$ cat src/rtl/apb_pkg.sv
// Shared types and default widths for the APB requester.
package apb_pkg;

    // Default bus widths.
    localparam int APB_ADDR_W = 32;
    localparam int APB_DATA_W = 32;

    // Transfer sequencing states.
    typedef enum logic [1:0] {
        IDLE   = 2'd0,
        SETUP  = 2'd1,
        ACCESS = 2'd2
    } apb_state_t;

    // Completion record returned to the command side.
    typedef struct packed {
        logic [APB_DATA_W-1:0] rdata;
        logic                  err;
    } apb_rsp_t;

endpackage

$ cat src/rtl/apb_master_if.sv
// APB bus bundle between one requester and its downstream slave.
interface apb_master_if #(
    parameter int ADDR_W = 32,
    parameter int DATA_W = 32
);
    logic              PSEL;
    logic              PENABLE;
    logic              PWRITE;
    logic [ADDR_W-1:0] PADDR;
    logic [DATA_W-1:0] PWDATA;
    logic              PREADY;
    logic [DATA_W-1:0] PRDATA;

    // Requester side: drives address/control/data, observes the slave reply.
    modport master (
        output PSEL, PENABLE, PWRITE, PADDR, PWDATA,
        input  PREADY, PRDATA
    );

    // Slave side: the mirror image.
    modport slave (
        input  PSEL, PENABLE, PWRITE, PADDR, PWDATA,
        output PREADY, PRDATA
    );
endinterface

$ cat src/rtl/apb_master.sv
// APB requester: single-beat commands in, SETUP/ACCESS sequencing out,
// one-cycle response pulse back, with an optional ACCESS wait timeout.
module apb_master
    import apb_pkg::*;
#(
    parameter int ADDR_W      = APB_ADDR_W,
    parameter int DATA_W      = APB_DATA_W,
    parameter int TIMEOUT_CYC = 16,
    parameter int CNT_W       = 8
) (
    input  logic              PCLK,
    input  logic              PRESET,

    input  logic              cmd_valid,
    output logic              cmd_ready,
    input  logic              cmd_write,
    input  logic [ADDR_W-1:0] cmd_addr,
    input  logic [DATA_W-1:0] cmd_wdata,

    output logic              rsp_valid,
    output logic [DATA_W-1:0] rsp_rdata,
    output logic              rsp_err,

    apb_master_if.master      bus
);

    // The counter must be able to reach TIMEOUT_CYC-1 without wrapping.
    if (TIMEOUT_CYC >= (2 ** CNT_W)) begin : g_cnt_too_narrow
        $error("apb_master: TIMEOUT_CYC does not fit in CNT_W bits");
    end

    localparam bit              TO_EN     = (TIMEOUT_CYC != 0);
    localparam int              TO_LAST_I = (TIMEOUT_CYC == 0) ? 0 : TIMEOUT_CYC - 1;
    localparam logic [CNT_W-1:0] TO_LAST  = TO_LAST_I[CNT_W-1:0];

    apb_state_t       state;
    logic [CNT_W-1:0] wait_cnt;
    logic             timeout_hit;

    // The counter holds the number of PREADY-low ACCESS cycles already seen,
    // so the current cycle is the last one allowed when it reads TIMEOUT_CYC-1.
    assign timeout_hit = TO_EN && (wait_cnt == TO_LAST);

    // Transfer FSM with all bus and response outputs registered.
    // NOTE: every register here uses non-blocking assignment so all of them
    // update together from the pre-edge values; blocking would create
    // order-dependent, simulation-only behaviour.
    always_ff @(posedge PCLK) begin
        if (PRESET) begin
            state       <= IDLE;
            wait_cnt    <= '0;
            cmd_ready   <= 1'b0;
            bus.PSEL    <= 1'b0;
            bus.PENABLE <= 1'b0;
            bus.PWRITE  <= 1'b0;
            bus.PADDR   <= '0;
            bus.PWDATA  <= '0;
            rsp_valid   <= 1'b0;
            rsp_rdata   <= '0;
            rsp_err     <= 1'b0;
        end else begin
            // The response is a pulse; it is re-armed only on completion.
            rsp_valid <= 1'b0;

            case (state)
                IDLE: begin
                    if (cmd_valid && cmd_ready) begin
                        // Address, data and direction stay frozen until the
                        // next accepted command.
                        bus.PWRITE  <= cmd_write;
                        bus.PADDR   <= cmd_addr;
                        bus.PWDATA  <= cmd_wdata;
                        bus.PSEL    <= 1'b1;
                        bus.PENABLE <= 1'b0;
                        cmd_ready   <= 1'b0;
                        state       <= SETUP;
                    end else begin
                        // Ready rises one edge after reset release and stays
                        // high for as long as we idle.
                        cmd_ready <= 1'b1;
                    end
                end

                SETUP: begin
                    bus.PENABLE <= 1'b1;
                    wait_cnt    <= '0;
                    state       <= ACCESS;
                end

                ACCESS: begin
                    if (bus.PREADY) begin
                        // A ready slave wins over a timeout on the same edge.
                        bus.PSEL    <= 1'b0;
                        bus.PENABLE <= 1'b0;
                        cmd_ready   <= 1'b1;
                        rsp_valid   <= 1'b1;
                        rsp_err     <= 1'b0;
                        rsp_rdata   <= bus.PWRITE ? '0 : bus.PRDATA;
                        state       <= IDLE;
                    end else if (timeout_hit) begin
                        bus.PSEL    <= 1'b0;
                        bus.PENABLE <= 1'b0;
                        cmd_ready   <= 1'b1;
                        rsp_valid   <= 1'b1;
                        rsp_err     <= 1'b1;
                        rsp_rdata   <= '0;
                        state       <= IDLE;
                    end else begin
                        wait_cnt <= wait_cnt + 1'b1;
                    end
                end

                default: begin
                    bus.PSEL    <= 1'b0;
                    bus.PENABLE <= 1'b0;
                    cmd_ready   <= 1'b0;
                    state       <= IDLE;
                end
            endcase
        end
    end

endmodule

$ cat src/flat_wrapper.sv
// flat-port wrapper written by rule: the top's interface ports become plain ports
module apb_master_flat import apb_pkg::*;
#(
    parameter int ADDR_W      = APB_ADDR_W,
    parameter int DATA_W      = APB_DATA_W,
    parameter int TIMEOUT_CYC = 16,
    parameter int CNT_W       = 8
)
  (PCLK, PRESET, cmd_valid, cmd_ready, cmd_write, cmd_addr, cmd_wdata, rsp_valid, rsp_rdata, rsp_err, bus_PSEL, bus_PENABLE, bus_PWRITE, bus_PADDR, bus_PWDATA, bus_PREADY, bus_PRDATA);
  apb_master_if #(.ADDR_W(ADDR_W), .DATA_W(DATA_W)) bus_i ();
  input  logic PCLK;
  input  logic PRESET;
  input  logic cmd_valid;
  output logic cmd_ready;
  input  logic cmd_write;
  input  logic [ADDR_W-1:0] cmd_addr;
  input  logic [DATA_W-1:0] cmd_wdata;
  output logic rsp_valid;
  output logic [DATA_W-1:0] rsp_rdata;
  output logic rsp_err;
  output wire logic [$bits(bus_i.PSEL)-1:0] bus_PSEL;
  output wire logic [$bits(bus_i.PENABLE)-1:0] bus_PENABLE;
  output wire logic [$bits(bus_i.PWRITE)-1:0] bus_PWRITE;
  output wire logic [$bits(bus_i.PADDR)-1:0] bus_PADDR;
  output wire logic [$bits(bus_i.PWDATA)-1:0] bus_PWDATA;
  input wire logic [$bits(bus_i.PREADY)-1:0] bus_PREADY;
  input wire logic [$bits(bus_i.PRDATA)-1:0] bus_PRDATA;
  assign bus_PSEL = bus_i.PSEL;
  assign bus_PENABLE = bus_i.PENABLE;
  assign bus_PWRITE = bus_i.PWRITE;
  assign bus_PADDR = bus_i.PADDR;
  assign bus_PWDATA = bus_i.PWDATA;
  assign bus_i.PREADY = bus_PREADY;
  assign bus_i.PRDATA = bus_PRDATA;
  apb_master #(.ADDR_W(ADDR_W), .DATA_W(DATA_W), .TIMEOUT_CYC(TIMEOUT_CYC), .CNT_W(CNT_W)) u_core (.PCLK(PCLK), .PRESET(PRESET), .cmd_valid(cmd_valid), .cmd_ready(cmd_ready), .cmd_write(cmd_write), .cmd_addr(cmd_addr), .cmd_wdata(cmd_wdata), .rsp_valid(rsp_valid), .rsp_rdata(rsp_rdata), .rsp_err(rsp_err), .bus(bus_i));
endmodule
$ cat config.mk
export PLATFORM = ihp-sg13g2
export DESIGN_NAME = apb_master_flat
export DESIGN_NICKNAME = d
export VERILOG_FILES = /design/src/rtl/apb_pkg.sv /design/src/rtl/apb_master_if.sv /design/src/rtl/apb_master.sv /design/src/flat_wrapper.sv
export SDC_FILE = /design/constraint.sdc
export NUM_CORES = 1
export LEC_CHECK = 0
export ABC_AREA = 1
export BUFFER_PORTS_ARGS = -buffer_cell sg13g2_buf_2
export CAP_MARGIN = 20
export CORE_UTILIZATION = 54
export CTS_CLUSTER_SIZE = 7
export DETAILED_ROUTE_END_ITERATION = 8
export PLACE_DENSITY_LB_ADDON = 0.15
export RECOVER_POWER = 50
export SKIP_CTS_REPAIR_TIMING = 1
export SLEW_MARGIN = 10
export SYNTH_ARGS = -nofsm -noshare
export SYNTH_HDL_FRONTEND = slang
export SYNTH_SLANG_ARGS = --single-unit
$ cat constraint.sdc
create_clock -name PCLK -period 2.8 [get_ports PCLK]
set_input_delay 0.28 -clock PCLK [delete_from_list [all_inputs] [get_ports PCLK]]
set_output_delay 0.28 -clock PCLK [all_outputs]
set_load 0.02 [all_outputs]
$ cat ihp-sg13g2_excerpts/config.mk
# Excerpt of ihp-sg13g2/config.mk
# The design's config.mk overrides what is set with ?=.
export DONT_USE_CELLS += \
sg13g2_lgcp_1 \
sg13g2_sighold \
sg13g2_slgcp_1 \
sg13g2_dfrbp_2
export CORE_MARGIN ?= 17.5
export PLACE_DENSITY ?= 0.65
export MIN_ROUTING_LAYER    ?= Metal2
export MAX_ROUTING_LAYER    ?= Metal5
$ cat ihp-sg13g2_excerpts/tech.lef
# Excerpt of ihp-sg13g2/lef/sg13g2_tech.lef
LAYER Metal2
  TYPE ROUTING ;
  DIRECTION VERTICAL ;
  PITCH 0.48 ;
  WIDTH 0.20 ;
END Metal2
LAYER Metal3
  TYPE ROUTING ;
  DIRECTION HORIZONTAL ;
  PITCH 0.42 ;
  WIDTH 0.20 ;
END Metal3
LAYER Metal4
  TYPE ROUTING ;
  DIRECTION VERTICAL ;
  PITCH 0.48 ;
  WIDTH 0.20 ;
END Metal4
LAYER Metal5
  TYPE ROUTING ;
  DIRECTION HORIZONTAL ;
  PITCH 0.42 ;
  WIDTH 0.20 ;
END Metal5
# Excerpt of ihp-sg13g2/lef/sg13g2_stdcell.lef
SITE CoreSite
  CLASS CORE ;
  SIZE 0.48 BY 3.78 ;
END CoreSite
$ cat ihp-sg13g2_excerpts/setRC.tcl
# Excerpt of ihp-sg13g2/setRC.tcl
# Resistance in kohm and capacitance in pF, per um of wire. Final timing uses extracted values instead.
set_layer_rc -layer Metal2 -resistance 2.53519E-03 -capacitance 1.69121E-04
set_layer_rc -layer Metal3 -resistance 1.54329E-03 -capacitance 1.82832E-04
set_layer_rc -layer Metal4 -resistance 6.31424E-04 -capacitance 1.66454E-04
set_layer_rc -layer Metal5 -resistance 6.84051E-04 -capacitance 8.57431E-05
set_wire_rc -signal -resistance 2.07259E-03 -capacitance 1.73072E-04
set_wire_rc -clock -resistance 2.48603E-03 -capacitance 1.44812E-04
$ cat ihp-sg13g2_excerpts/cells.lib
/* Parts of the Liberty data used for synthesis and timing (excerpt, values as in the source). It
   holds, for a selection of cell families, the type with the most total area after synthesis (run
   1). Some cells of the worst setup path after synthesis (run 1) are included. Delay tables are
   given for some arcs of that path. Further tables are examples, with their first few index points
   only. Other cells, attributes and tables are omitted. */
/* ihp-sg13g2/lib/sg13g2_stdcell_typ_1p20V_25C.lib */
library (sg13g2_stdcell_typ_1p20V_25C) {
  delay_model : table_lookup;
  capacitive_load_unit (1,pf);
  leakage_power_unit : "1pW";
  time_unit : "1ns";
  voltage_unit : "1V";
  nom_temperature : 25;
  nom_voltage : 1.2;
  operating_conditions (sg13g2_stdcell_typ_1p20V_25C) {
    process : 1;
    temperature : 25;
    voltage : 1.2;
  }
  power_lut_template (POWER_7x7ds1) {
    variable_1 : input_transition_time;
    variable_2 : total_output_net_capacitance;
  }
  lu_table_template (TIMING_DELAY_7x7ds1) {
    variable_1 : input_net_transition;
    variable_2 : total_output_net_capacitance;
  }
  power_lut_template (passive_POWER_7x1ds1) {
    variable_1 : input_transition_time;
  }
  cell (sg13g2_a21oi_1) {
    area : 9.072;
    cell_leakage_power : 114.477;
    pin (Y) {
      direction : "output";
      function : "!((A1*A2)+B1)";
      max_capacitance : 0.3;
      internal_power () {
        related_pin : "B1";
        rise_power (POWER_7x7ds1) {
          index_1 ("0.0186, 0.0966");
          index_2 ("0.001, 0.0234, 0.039");
          values ( \
            "0.00220478, 0.00264468, 0.0026041", \
            "0.00214634, 0.00240001, 0.00244723" \
          );
        }
      }
    }
    pin (A1) {
      direction : "input";
      capacitance : 0.00301392;
    }
    pin (A2) {
      direction : "input";
      capacitance : 0.00304949;
    }
    pin (B1) {
      direction : "input";
      capacitance : 0.00287829;
    }
  }
  cell (sg13g2_buf_1) {
    area : 7.2576;
    pin (X) {
      direction : "output";
      function : "A";
      max_capacitance : 0.3;
      timing () {
        related_pin : "A";
        timing_sense : positive_unate;
        timing_type : combinational;
        cell_fall (TIMING_DELAY_7x7ds1) {
          index_1 ("0.0186, 0.0966, 0.174, 0.3294, 0.6408, 1.263, 2.5074");
          index_2 ("0.001, 0.0234, 0.039, 0.0648, 0.108, 0.18, 0.3");
          values ( \
            "0.0526983, 0.107891, 0.142774, 0.200168, 0.296146, 0.455843, 0.722237", \
            "0.0854813, 0.142136, 0.177085, 0.234525, 0.330515, 0.491617, 0.756459", \
            "0.105421, 0.163464, 0.198522, 0.256115, 0.352066, 0.511884, 0.778005", \
            "0.132725, 0.194589, 0.229552, 0.287209, 0.383192, 0.54323, 0.809102", \
            "0.16867, 0.237272, 0.27227, 0.32979, 0.425438, 0.585066, 0.851331", \
            "0.212305, 0.292907, 0.329177, 0.387075, 0.482603, 0.641712, 0.908017", \
            "0.262584, 0.362418, 0.402889, 0.463657, 0.559591, 0.719389, 0.985341" \
          );
        }
      }
    }
    pin (A) {
      direction : "input";
      capacitance : 0.00226339;
    }
  }
  cell (sg13g2_dfrbpq_1) {
    area : 48.9888;
    cell_leakage_power : 510.516;
    pin (Q) {
      direction : "output";
      function : "IQ";
      max_capacitance : 0.3;
    }
    pin (CLK) {
      direction : "input";
      capacitance : 0.00276968;
      internal_power () {
        rise_power (passive_POWER_7x1ds1) {
          index_1 ("0.0186, 0.0966, 0.174");
          values ( \
            "0.0110468, 0.0106605, 0.0106869" \
          );
        }
      }
    }
    pin (D) {
      direction : "input";
      capacitance : 0.00141962;
    }
    pin (RESET_B) {
      direction : "input";
      capacitance : 0.00508666;
    }
    ff (IQ,IQN) {
      clear : "RESET_B'";
      clocked_on : "CLK";
      next_state : "D";
    }
  }
  cell (sg13g2_inv_1) {
    area : 5.4432;
    pin (Y) {
      direction : "output";
      function : "!(A)";
      max_capacitance : 0.3;
      timing () {
        related_pin : "A";
        timing_sense : negative_unate;
        timing_type : combinational;
        cell_rise (TIMING_DELAY_7x7ds1) {
          index_1 ("0.0186, 0.0966, 0.174, 0.3294, 0.6408, 1.263, 2.5074");
          index_2 ("0.001, 0.0234, 0.039, 0.0648, 0.108, 0.18, 0.3");
          values ( \
            "0.0205647, 0.0848969, 0.128137, 0.199515, 0.318905, 0.518173, 0.849492", \
            "0.0398334, 0.127379, 0.172342, 0.243951, 0.363448, 0.563548, 0.894211", \
            "0.0494593, 0.16103, 0.211237, 0.285953, 0.405855, 0.604919, 0.93662", \
            "0.06145, 0.213087, 0.276414, 0.363301, 0.491278, 0.693125, 1.02497", \
            "0.0755205, 0.288689, 0.374069, 0.487653, 0.64212, 0.86334, 1.20383", \
            "0.0904964, 0.386189, 0.508826, 0.663145, 0.869187, 1.1435, 1.52963", \
            "0.103076, 0.507299, 0.680755, 0.904929, 1.19043, 1.56201, 2.05537" \
          );
        }
      }
    }
    pin (A) {
      direction : "input";
      capacitance : 0.00286745;
    }
  }
  cell (sg13g2_nand3_1) {
    area : 9.072;
    cell_leakage_power : 87.1848;
    pin (Y) {
      direction : "output";
      function : "!(A*B*C)";
      max_capacitance : 0.3;
    }
    pin (A) {
      direction : "input";
      capacitance : 0.00287977;
    }
    pin (B) {
      direction : "input";
      capacitance : 0.00300949;
    }
    pin (C) {
      direction : "input";
      capacitance : 0.00297917;
    }
  }
}
=== Yosys cells after proc, flatten, opt, wreduce, memory -nomap -nowiden ===
Cells that the tools add are included.

* $add $sub $neg: 1
* Multiply operators: 0
* Divide/modulo/power cells: 0
* Order comparisons: 0
* Equal/unequal tests: 7
* Shift operators: 0
* Mux-type cells: 23
* Bitwise operators: 2
* Reductions and logical operators: 11

{| class="wikitable"
|+ Operators with widths
! cell !! number
|-
| two-way mux 32 bit || 3
|-
| two-way mux 8 bit || 2
|-
| case mux 8 bit (2 select lines) || 1
|-
| two-way mux 1 bit || 10
|-
| case mux 1 bit (3 select lines) || 3
|-
| adder 8 x 1 -> 8 bit, second input constant || 1
|-
| equality test 8 x 4 -> 1 bit, second input constant || 1
|-
| AND reduction 2 bit || 4
|-
| two-way mux 2 bit || 3
|-
| case mux 2 bit (3 select lines) || 1
|-
| AND reduction 3 bit || 2
|-
| inequality test 2 bit, second input constant || 2
|-
| nonzero test 2 bit || 2
|-
| inequality test 3 x 2 -> 1 bit, second input constant || 1
|-
| equality test 2 x 1 -> 1 bit, second input constant || 1
|-
| equality test 2 bit, second input constant || 1
|-
| zero test 2 bit || 1
|-
| inequality test 2 x 1 -> 1 bit, second input constant || 1
|-
| inverter 1 bit || 2
|-
| OR reduction 2 bit || 1
|-
| logical AND 1 bit || 1
|}

* Bits in registers: 112
* Latch bits: 0
* RAM bits: 0
* Bits in read-only memories: 0
* Bits of input ports: 101
* Output and inout port bits: 102
* Memories: 0

=== Logic depth before layout (Yosys ltp) ===
Gate-level depths: netlist (run 1).

* Word-level depth: 4
* Mapped depth: 10
* Gate-level depth less buffers: 9

=== Worst setup path after synthesis (run 1) ===
OpenSTA, ideal clock, no wires.

* Path type: input-to-reg
* Start: in PRESET
* End: reg u_core.bus.PADDR[23] (netlist name)
* Library setup time: 0.124 ns
* Data arrival time: 0.990 ns
* Data required time: 2.676 ns
* Slack: 1.686 ns
* Stages on the path: 6
* Buffers on the path: 3
* Path through: buf_1 -> inv_1 -> buf_1 -> buf_1 -> o21ai_1 -> a21oi_1

{| class="wikitable"
|+ RTL lines
! what !! line !! RTL
|-
| start, declared || flat_wrapper.sv:12 || <nowiki>input logic PRESET;</nowiki>
|}

=== Final worst setup path (run 1) ===
* Start: reg u_core.wait_cnt[0]
* End: reg u_core.rsp_rdata[25]

* Longest elaborated chain between the ends: 3

{| class="wikitable"
|+ Ends and longest elaborated chain
! what !! line !! RTL
|-
| start, declared || apb_master.sv:37 || <nowiki>logic [CNT_W-1:0] wait_cnt;</nowiki>
|-
| start signal, assigned || apb_master.sv:109 || <nowiki>wait_cnt <= wait_cnt + 1'b1;</nowiki>
|-
| equality test 8 x 4 -> 1 bit || apb_master.sv:42 || <nowiki>assign timeout_hit = TO_EN && (wait_cnt == TO_LAST);</nowiki>
|-
| nonzero test 2 bit (no line) || n/a ||
|-
| AND reduction 2 bit (no line) || n/a ||
|-
| end signal, assigned || apb_master.sv:98 || <nowiki>rsp_rdata <= bus.PWRITE ? '0 : bus.PRDATA;</nowiki>
|-
| end, declared || apb_master.sv:21 || <nowiki>output logic [DATA_W-1:0] rsp_rdata,</nowiki>
|}

Every way passes these cells.
A chain may end at the register's enable or synchronous reset.

=== Use of the excerpt's cells after synthesis (run 1) ===
{| class="wikitable"
|+ Cells by type
! cell !! number !! area of all instances (sq um)
|-
| dfrbpq_1 || 111 || 5437.8
|-
| a21oi_1 || 77 || 698.5
|-
| nand3_1 || 67 || 607.8
|-
| inv_1 || 79 || 430.0
|-
| buf_1 || 32 || 232.2
|-
| types not in the excerpt (12) || 154 || 1322.7
|-
| all cells || 520 || 8729.1
|}

=== Worst setup path after synthesis (run 1), arc by arc ===
OpenSTA, ideal clock, no wires.

* Path type: input-to-reg
* Arrival at the input port: 0.2800 ns

{| class="wikitable"
|+ Arcs
! cell !! timing arc !! edge in and out !! input transition (ns) !! load capacitance (pF) !! cell delay (ns)
|-
| buf_1 || A->X || fall->fall || 0.0000 || 0.0291 || 0.1124
|-
| inv_1 || A->Y || fall->rise || 0.0966 || 0.0206 || 0.1166
|-
| buf_1 || A->X || rise->rise || 0.1002 || 0.0302 || 0.1692
|-
| buf_1 || A->X || rise->rise || 0.1314 || 0.0330 || 0.1857
|-
| o21ai_1 || B1->Y || rise->fall || 0.1429 || 0.0028 || 0.0682
|-
| a21oi_1 || B1->Y || fall->rise || 0.0510 || 0.0014 || 0.0580
|}

* Data arrival time: 0.9902 ns
* Data required time: 2.6758 ns
* Slack: 1.6855 ns

==> run summary, run 1 <==
vias -> 4356
hold_ws -> 0.1054 ns
vias in the first global route -> 4576
Core Region -> 15810 µm²
post-DP HPWL -> 16450 µm
CTS max path bufs -> 2
PortBufs -> 202
f_max -> 0.5547 GHz
HP Start -> cmd_wdata[22]
# rows -> 33
DR WL/cell -> 22.65 µm
RR Startpoint -> u_core.wait_cnt[0]
chip width -> 162.1 µm
H-tree depth -> 4
RSZ-0062 raised after global routing -> false
DRC errors left -> 0
initial antenna violation count -> 0
Hold Path Stages -> 3
Data required, critical path -> 3.02 ns
WHS Endpoint -> u_core.bus.PWDATA[22]
wl on Metal2 -> 10820 µm
clock sink count -> 111
Max Slew Vio Count -> 0
Final #Nets -> 967
Net Sw Power -> 0.5747 mW
Post-Synthesis Cells -> 520
power share of the clock group -> 23.6%
gr ovfl total -> 0
sequential area share after synthesis -> 62.29%
HP Class -> in2reg
Final ANT Viol Nets -> 0
violated checks -> max-fanout violations
Final period util -> 64.38%
endpoints failing setup -> 0
logic gate share of total power -> 8.5%
Syn Area/Cell -> 16.79 µm²
final hold vios -> 0
total track usage -> 10.07%
Syn. warnings -> 1
internal power -> 2.775 mW
placed cells -> 847
r2r worst-path depth -> 11
actual slew at the worst max-slew pin -> 0.4254 ns
crit path max fanout -> 8
starting utilization of the core area -> 55.22%
Via density -> 5.036
pwr/cell area -> 288.4 nW/µm²
P&R area growth vs syn -> 33.07%
Worst Setup Start Kind -> flip-flop
CTS tree -> done
CP Capture Type -> flip-flop
largest net degree at the start of global routing -> 17
fin crit period -> 1.803 ns
Setup TNS -> 0 ns
first-pass GRT wire length -> 30020 µm
Routed Wire Length -> 19600 µm
max-cap viol count -> 0
Seq cells post-synth -> 111
tapcell count -> 0
Critical Path AT -> 2.02 ns
final antenna diode count -> 0
RD Place Congestion -> 0.6007
Netlist cell types -> 17
router iterations before antenna repair -> 4
layout cell share with drive strength beyond 1 -> 13.64%
routed wl Metal3 -> 8322 µm
worst r2r dst -> u_core.rsp_rdata[25]
Sw Ratio -> 17.16%
Metal4 WL -> 454 µm
IO Count -> 203
reg2reg setup slack -> 1.0 ns
clock root buffer -> buf_4
Die Area -> 26290 µm²
Die Span Y -> 162.1 µm
max-fanout violation count -> 1
Reg clk slew, reported paths -> 0.04 ns
DRT iter0 DRCs -> 180
worst skew pair latency -> 0.33 ns
critical path type -> reg2reg
sequential share of power -> 67.9%
Post-Synthesis Cell Area -> 8729 µm²
outcome -> finished, violations left
CTS buffer count -> 17
Fin Clk Skew -> 0.004497 ns
worst vdd ir -> 6487 µV
slew margin rel. -> 83.04%
Final Non-Filler Cells -> 865
final core utilization -> 73.48%
leak pwr -> 310.0 nW
placed cells by master, fill, tap and decap left out:
cell | synthesis | final
nand2_2 | 2 | 1
buf_1 | 32 | 153
a21oi_1 | 77 | 77
nand2_1 | 54 | 55
buf_4 | 0 | 1
o21ai_1 | 67 | 67
nor2_1 | 17 | 18
buf_2 | 1 | 100
nand2b_1 | 2 | 2
buf_8 | 3 | 16
nand3_1 | 67 | 67
dfrbpq_1 | 111 | 111
and2_1 | 1 | 1
tiehi | 1 | 111
inv_1 | 79 | 80
nor3_1 | 4 | 5
through the flow:
step	area [µm²]	setup WS, ns	power [mW]
floorplan	9527	1.686	2.444
global placement	11420	1.244	2.583
detailed placement	11420	1.136	2.595
CTS	11820	1.202	3.383
global route	11620	0.8068	3.457
finish	11620	0.9973	3.350
worst max-delay path, stage by stage (launching register included):
cell and delay [ns]:
dfrbpq_1 0.21, nand2_2 0.07, nor3_1 0.20, nand2_1 0.11, nand2_1 0.05, nand2_1 0.16
nor2_1 0.21, buf_1 0.18, buf_1 0.15, buf_1 0.19, nand3_1 0.12, nand2_1 0.05
power groups by stage:
stage | registers, mW | logic, mW | clock network, mW
floorplan | 2.34 | 0.109 | 0
global placement | 2.30 | 0.286 | 0
detailed placement | 2.30 | 0.296 | 0
CTS | 2.28 | 0.297 | 0.811
global route | 2.28 | 0.314 | 0.864
finish | 2.27 | 0.284 | 0.792
state kept, by name, indices dropped and copies added (netlist names):
name                cells
u_core.bus.PADDR       32
u_core.bus.PENABLE      1
u_core.bus.PSEL         1
u_core.bus.PWDATA      32
u_core.bus.PWRITE       1
u_core.cmd_ready        1
u_core.rsp_err          1
u_core.rsp_rdata       32
u_core.rsp_valid        1
u_core.state            1
u_core.wait_cnt         8
cells by family (layout without fill, tap and decap cells):
| group | Yosys count | count (layout) | share of synthesized area (%) |
|---|---|---|---|
| other cells | 1 | 111 | 0.08314 |
| compound gates | 144 | 144 | 14.97 |
| simple gates | 149 | 149 | 14.16 |
| flops | 111 | 111 | 62.29 |
| buf+inv | 115 | 350 | 8.501 |
Yosys cell counts:
library cell  count  area (µm²)
o21ai_1          67       607.8
nand2_2           2       21.77
and2_1            1       9.072
buf_1            32       232.2
tiehi             1       7.258
nor2_2            1       10.89
nand2_1          54       391.9
nor2_1           17       123.4
nor3_2            1       16.33
buf_2             1       9.072
inv_1            79       430.0
buf_8             3       70.76
a21oi_1          77       698.5
nand3_1          67       607.8
dfrbpq_1        111        5438
nor3_1            4       36.29
nand2b_1          2       18.14
cell type report:
type                            instances  area, µm²
Clock buffer                           17      391.9
Inverter                               79      430.0
Tie cell                              111      805.6
Multi-Input combinational cell        293       2527
Sequential cell                       111       5438
Fill cell                             807       4191
Clock inverter                          1      5.443
Timing Repair Buffer                  253       2018
how the worst max path moves through the flow:
stage | slack [ns] | start | to | cells after the start
after CTS | 1.20 | u_core.bus.PENABLE | u_core.bus.PWDATA[18] | 8
after global placement | 1.24 | cmd_valid | u_core.bus.PWDATA[10] | 8
after detailed placement | 1.14 | cmd_valid | u_core.bus.PWDATA[18] | 8
after floorplan | 1.69 | PRESET | u_core.bus.PADDR[23] | 6
final | 1.0 | u_core.wait_cnt[0] | u_core.rsp_rdata[25] | 11
after global routing | 0.81 | u_core.wait_cnt[0] | u_core.rsp_rdata[30] | 11
per-layer routing:
layer	global-route usage [%]	vias up	part of all wire (%)
Metal4	0.4141	0	2.3
Metal1	-	2360	-
Metal3	15.27	70	42
Metal2	25.86	1926	55
Metal5	0	-	0
(Power assumes the default switching activity.)
==> inputs of run 2 (changes only) <==
ABC_AREA = 0   (was 1)
CORE_UTILIZATION = 50   (was 54)
clock period = 1.68 ns   (was 2.8 ns; I/O delays follow)
==> run 2 against run 1 <==
Against the previous run:
- global-route usage is 0.72 points lower
- clock-buffer cell count stayed put
- first-iteration DRC count grew 33%
- clock power rose by 67%
- combinational power grew 68%
- critical endpoint is now u_core.rsp_rdata[4]
- the run still ends with max-fanout violations unresolved
- register-to-register slack got worse by 0.66 ns
==> run summary, run 2 <==
outcome -> finished, violations left
violated checks -> max-fanout violations
Critical Path Stages -> 5
router iterations before antenna repair -> 4
total track usage -> 9.353%
hold_ws -> 0.008320 ns
DR WL/cell -> 22.53 µm
total power -> 5.517 mW
Post-Synthesis Cells -> 505
IO Count -> 203
biggest area consumer among synthesized cells -> dfrbpq_1
chip width -> 168.1 µm
top cells by area, synth -> dfrbpq_1 61%, nand2_1 16%, a21oi_1 7.5%, o21ai_1 3.7%, buf_8 2.9%
worst vdd ir -> 15390 µV
f_max -> 0.7449 GHz
Critical Path AT -> 1.54 ns
Final ANT Viol Nets -> 0
sequential area share after synthesis -> 61.38%
Seq cells post-synth -> 111
RSZ-0062 raised after global routing -> false
post-DP HPWL -> 16280 µm
first-pass GRT wire length -> 30430 µm
critical path launch point -> u_core.state[0]
vias -> 4552
Max Slew Vio Count -> 0
P&R area growth vs syn -> 42.11%
vias in the first global route -> 4480
CTS buffer count -> 17
largest family of logic cells by synthesized area -> simple AND/OR/NAND/NOR gates
slowest CP cell -> nor4_2
CTS tree -> done
endpoints failing setup -> 0
RD Place Congestion -> 0.5472
clock sink count -> 111
placed cells -> 837
Syn. warnings -> 1
Routed Wire Length -> 20550 µm
Post-Synthesis Cell Area -> 8860 µm²
Netlist cell types -> 29
Compound-Gate Fraction of Synth Area -> 11.28%
commonest non-fill, non-tap cell in the layout -> nand2_1
crit path cell chain -> nand2b_1 > nor4_2 > buf_1 > nand2_1 > o21ai_1
most instantiated library cell after synthesis -> nand2_1
ys flop type -> dfrbpq_1
actual slew at the worst max-slew pin -> 0.4168 ns
WP buf/inv -> 1
r2r worst-path depth -> 5
critical path type -> reg2reg
worst r2r dst -> u_core.rsp_rdata[4]
gr ovfl total -> 0
Data required, critical path -> 1.87 ns
starting utilization of the core area -> 52.04%
Core Region -> 17030 µm²
Worst path max stage delay -> 0.38 ns
Reg clk slew, reported paths -> 0.04 ns
layout cell share with drive strength beyond 1 -> 13.71%
top cell family by delay on the critical path -> simple AND/OR/NAND/NOR gates
clock root buffer -> buf_4
reg2reg setup slack -> 0.34 ns
pwr/cell area -> 438.2 nW/µm²
Die Area -> 28260 µm²
HP Class -> in2reg
Final #Nets -> 1014
slew margin rel. -> 83.38%
H-tree depth -> 4
max-fanout violation count -> 1
final hold vios -> 0
final antenna diode count -> 0
CP Capture Type -> flip-flop
simple-gate share of the synthesized area -> 21.18%
tapcell count -> 0
PortBufs -> 202
CTS max path bufs -> 2
DRT iter0 DRCs -> 239
Yosys top cell area share -> 61.38%
fin crit period -> 1.342 ns
initial antenna violation count -> 0
worst skew pair latency -> 0.33 ns
largest registers -> u_core.bus.PADDR (32), u_core.bus.PWDATA (32), u_core.rsp_rdata (32)
mux contribution to synthesized area -> 0.2048%
DRC errors left -> 0
Fin Clk Skew -> 0.003876 ns
most frequent cells in the layout -> 197 x nand2_1, 153 x buf_1, 111 x dfrbpq_1, 111 x tiehi, 103 x buf_2
RR Startpoint -> u_core.state[0]
Via density -> 4.991
CP endpoint -> u_core.rsp_rdata[4]
Die Span Y -> 168.1 µm
# rows -> 34
Final Non-Filler Cells -> 912
crit path max fanout -> 8
Syn Area/Cell -> 17.54 µm²
largest net degree at the start of global routing -> 17
Worst Setup Start Kind -> flip-flop
Setup TNS -> 0 ns
commonest cells in the netlist -> 197 x nand2_1, 111 x dfrbpq_1, 73 x a21oi_1
XOR/XNOR Fraction of Synth Area -> 0.4915%
max-cap viol count -> 0
Final period util -> 79.91%
leak pwr -> 347.6 nW
-- run 2: cell families (layout without fill, tap and decap cells) --
logic type                Yosys count  count (layout)
other                               1             111
and+or+nand+nor                   239             239
muxes                               1               1
xor gates and xnor gates            3               3
AOI/OAI and AO/OA                 110             110
buffers and inverters              40             337
DFF                               111             111
-- run 2: worst min-delay path by stage --
stage,start,end,slack (ns),cells after the start
final,cmd_addr[15],u_core.bus.PADDR[15],0.008,3
after global routing,cmd_addr[31],u_core.bus.PADDR[31],-0.0008,3
after CTS,bus_PRDATA[21],u_core.rsp_rdata[21],-0.02,3
after detailed placement,u_core.rsp_err,u_core.rsp_err,0.28,2
after global placement,u_core.rsp_err,u_core.rsp_err,0.27,2
after floorplan,bus_PRDATA[0],u_core.rsp_rdata[0],0.26,2
-- run 2: final cells by class --
cell class,count,area [µm²]
clock buffer,17,391.9
multi-input combinational,353,2932
sequential,111,5438
fill,808,4436
tie,111,805.6
clock inverter,1,5.443
inverter,5,27.22
timing repair buffer,314,2990
-- run 2: stage by stage --
stage	worst slack [ns]	util, %	cell area (µm²)
3_3_place_gp	0.5313	67.25	11450
6_report	0.3376	73.95	12590
4_1_cts	0.4216	69.63	11860
2_1_floorplan	0.5990	-	9658
3_5_place_dp	0.4280	67.30	11460
5_1_grt	0.2569	73.95	12590
-- run 2: worst register-to-register path: cells and delay by family, from the launching register on --
family | cells | stage delay (ns)
DFF | 1 | 0.20
AOI/OAI and AO/OA | 1 | 0.05
buffers and inverters | 1 | 0.24
and+or+nand+nor | 3 | 0.71
-- run 2: report_power, final --
group          internal, mW  switching [mW]
sequential             3.69          0.0319
clock                 0.720           0.602
combinational         0.217           0.258
-- run 2: routing by layer --
metal	routed length, µm	GRT usage (%)
Metal5	0	0
Metal4	462	0.06441
Metal3	8464	13.82
Metal2	11620	24.81
==> inputs of run 3 (changes only) <==
ABC_AREA = 1   (was 0)
clock period = 1.38 ns   (was 1.68 ns; I/O delays follow)
==> run 3 against run 2 <==
Against the previous run:
- the flow still finishes with violations (max-fanout violations)
- sequential cell count unchanged
- cell area rose by 6.3%
- combinational power rose by 64%
- global-route usage grew 0.31 points
- die area fell by 1.2%
- worst hold slack gained 0.10 ns
- sequential share of layout area down 2.5 points
- clock skew barely moved
- sequential power up 24%
- via count grew 11%
- total power up 27%
- largest power group unchanged
- highest routed layer is now Metal5
==> run summary, run 3 (synthesis results as in run 1) <==
outcome -> finished, violations left
violated checks -> max-fanout violations
vias -> 5055
Final period util -> 90.87%
critical path type -> reg2reg
commonest non-fill, non-tap cell in the layout -> buf_1
leak pwr -> 318.2 nW
fin crit period -> 1.254 ns
Reg clk slew, reported paths -> 0.04 ns
endpoints failing setup -> 0
f_max -> 0.7974 GHz
post-DP HPWL -> 16370 µm
final antenna diode count -> 0
# rows -> 34
clock root buffer -> buf_4
router iterations before antenna repair -> 5
Data required, critical path -> 1.58 ns
CP Capture Type -> flip-flop
Critical Path AT -> 1.46 ns
post-route cell area -> 13380 µm²
sequential share of power -> 65.8%
internal power -> 5.793 mW
fillers -> 714
Fin Clk Skew -> 0.004153 ns
layout cell share with drive strength beyond 1 -> 13.39%
largest net degree at the start of global routing -> 17
chip width -> 167.1 µm
tapcell count -> 0
worst skew pair latency -> 0.34 ns
DR WL/cell -> 23.41 µm
pwr/cell area -> 524.2 nW/µm²
Sw Ratio -> 17.40%
Via density -> 5.169
PortBufs -> 202
final hold vios -> 0
IO Count -> 203
P&R area growth vs syn -> 53.25%
Routed Wire Length -> 22890 µm
max-fanout violation count -> 1
CTS max path bufs -> 2
RD Place Congestion -> 0.5803
logic gate share of total power -> 11.2%
Die Span Y -> 167.1 µm
gr ovfl total -> 0
Die Area -> 27930 µm²
CTS buffer count -> 17
vias in the first global route -> 4681
clock sink count -> 111
Max Slew Vio Count -> 0
starting utilization of the core area -> 51.64%
CTS tree -> done
initial antenna violation count -> 0
most frequent cells in the layout -> 158 x buf_1, 111 x dfrbpq_1, 111 x tiehi
HP Class -> in2reg
first-pass GRT wire length -> 30920 µm
worst vdd ir -> 16960 µV
final core utilization -> 79.14%
largest registers -> u_core.bus.PADDR (32), u_core.bus.PWDATA (32), u_core.rsp_rdata (32)
H-tree depth -> 4
total power -> 7.013 mW
Net Sw Power -> 1.220 mW
actual slew at the worst max-slew pin -> 0.3207 ns
Final ANT Viol Nets -> 0
power share of the clock group -> 23.1%
DRC errors left -> 0
area post-placement -> 11560 µm²
Core Region -> 16900 µm²
reg2reg setup slack -> 0.13 ns
total track usage -> 9.659%
max-cap viol count -> 0
Final #Nets -> 1080
Worst Setup Start Kind -> flip-flop
slew margin rel. -> 87.21%
crit path max fanout -> 8
DRT iter0 DRCs -> 346
-- run 3: critical path, stage by stage, from the launching register on --
cell and delay [ns]:
dfrbpq_1 0.21, nor2_1 0.11, inv_1 0.06, nor2_1 0.10, buf_8 0.11, buf_2 0.12, buf_1 0.19, o21ai_1 0.12
a21oi_1 0.10
-- run 3: routing by layer --
| layer | global-route usage, % | wire, µm | up-vias | share of wire [%] |
|---|---|---|---|---|
| Metal1 | - | - | 2587 | - |
| Metal2 | 24.72 | 12420 | 2303 | 54 |
| Metal3 | 15.00 | 9249 | 163 | 40 |
| Metal4 | 0.06543 | 1221 | 2 | 5.3 |
| Metal5 | 0 | 2 | - | 0.0087 |
-- run 3: power by group through the flow --
stage / combinational (mW) / clock (mW) / sequential (mW)
after floorplan: 0.221 / 0 / 4.74
after global routing: 0.852 / 1.77 / 4.62
after CTS: 0.620 / 1.66 / 4.61
after global placement: 0.604 / 0 / 4.65
final: 0.782 / 1.62 / 4.61
after detailed placement: 0.617 / 0 / 4.66
-- run 3: area by class of cell --
class | count | area (µm²) | share of cell area, %
multi-input cells | 293 | 2542 | 19.00
tie cells | 111 | 805.6 | 6.022
flip-flops and latches | 111 | 5438 | 40.65
clock inverters | 1 | 5.443 | 0.04069
inverters | 79 | 430.0 | 3.214
repair buffers | 366 | 3765 | 28.14
clock buffers | 17 | 391.9 | 2.930
-- run 3: path summary, 6_finish.rpt --
kind | cells past startpoint | startpoint | to
hold reg to reg | 2 | u_core.wait_cnt[7] | u_core.wait_cnt[7]
setup / recovery | 8 | u_core.bus.PENABLE | u_core.bus.PWDATA[19]
hold / removal | 4 | PRESET | u_core.rsp_err
setup reg to reg | 8 | u_core.bus.PENABLE | u_core.bus.PWDATA[19]
-- run 3: stage by stage --
step                      TNS (ns)  instances  hold WS, ns  setup WS [ns]
after floorplan                  0        630       0.2375         0.2864
after global placement           0        862       0.2742         0.2264
after detailed placement         0        862       0.2771         0.1448
after CTS                        0        880     -0.05607         0.1073
after global routing      -0.03043        978      0.09428       -0.03043
final                            0        978       0.1107         0.1259
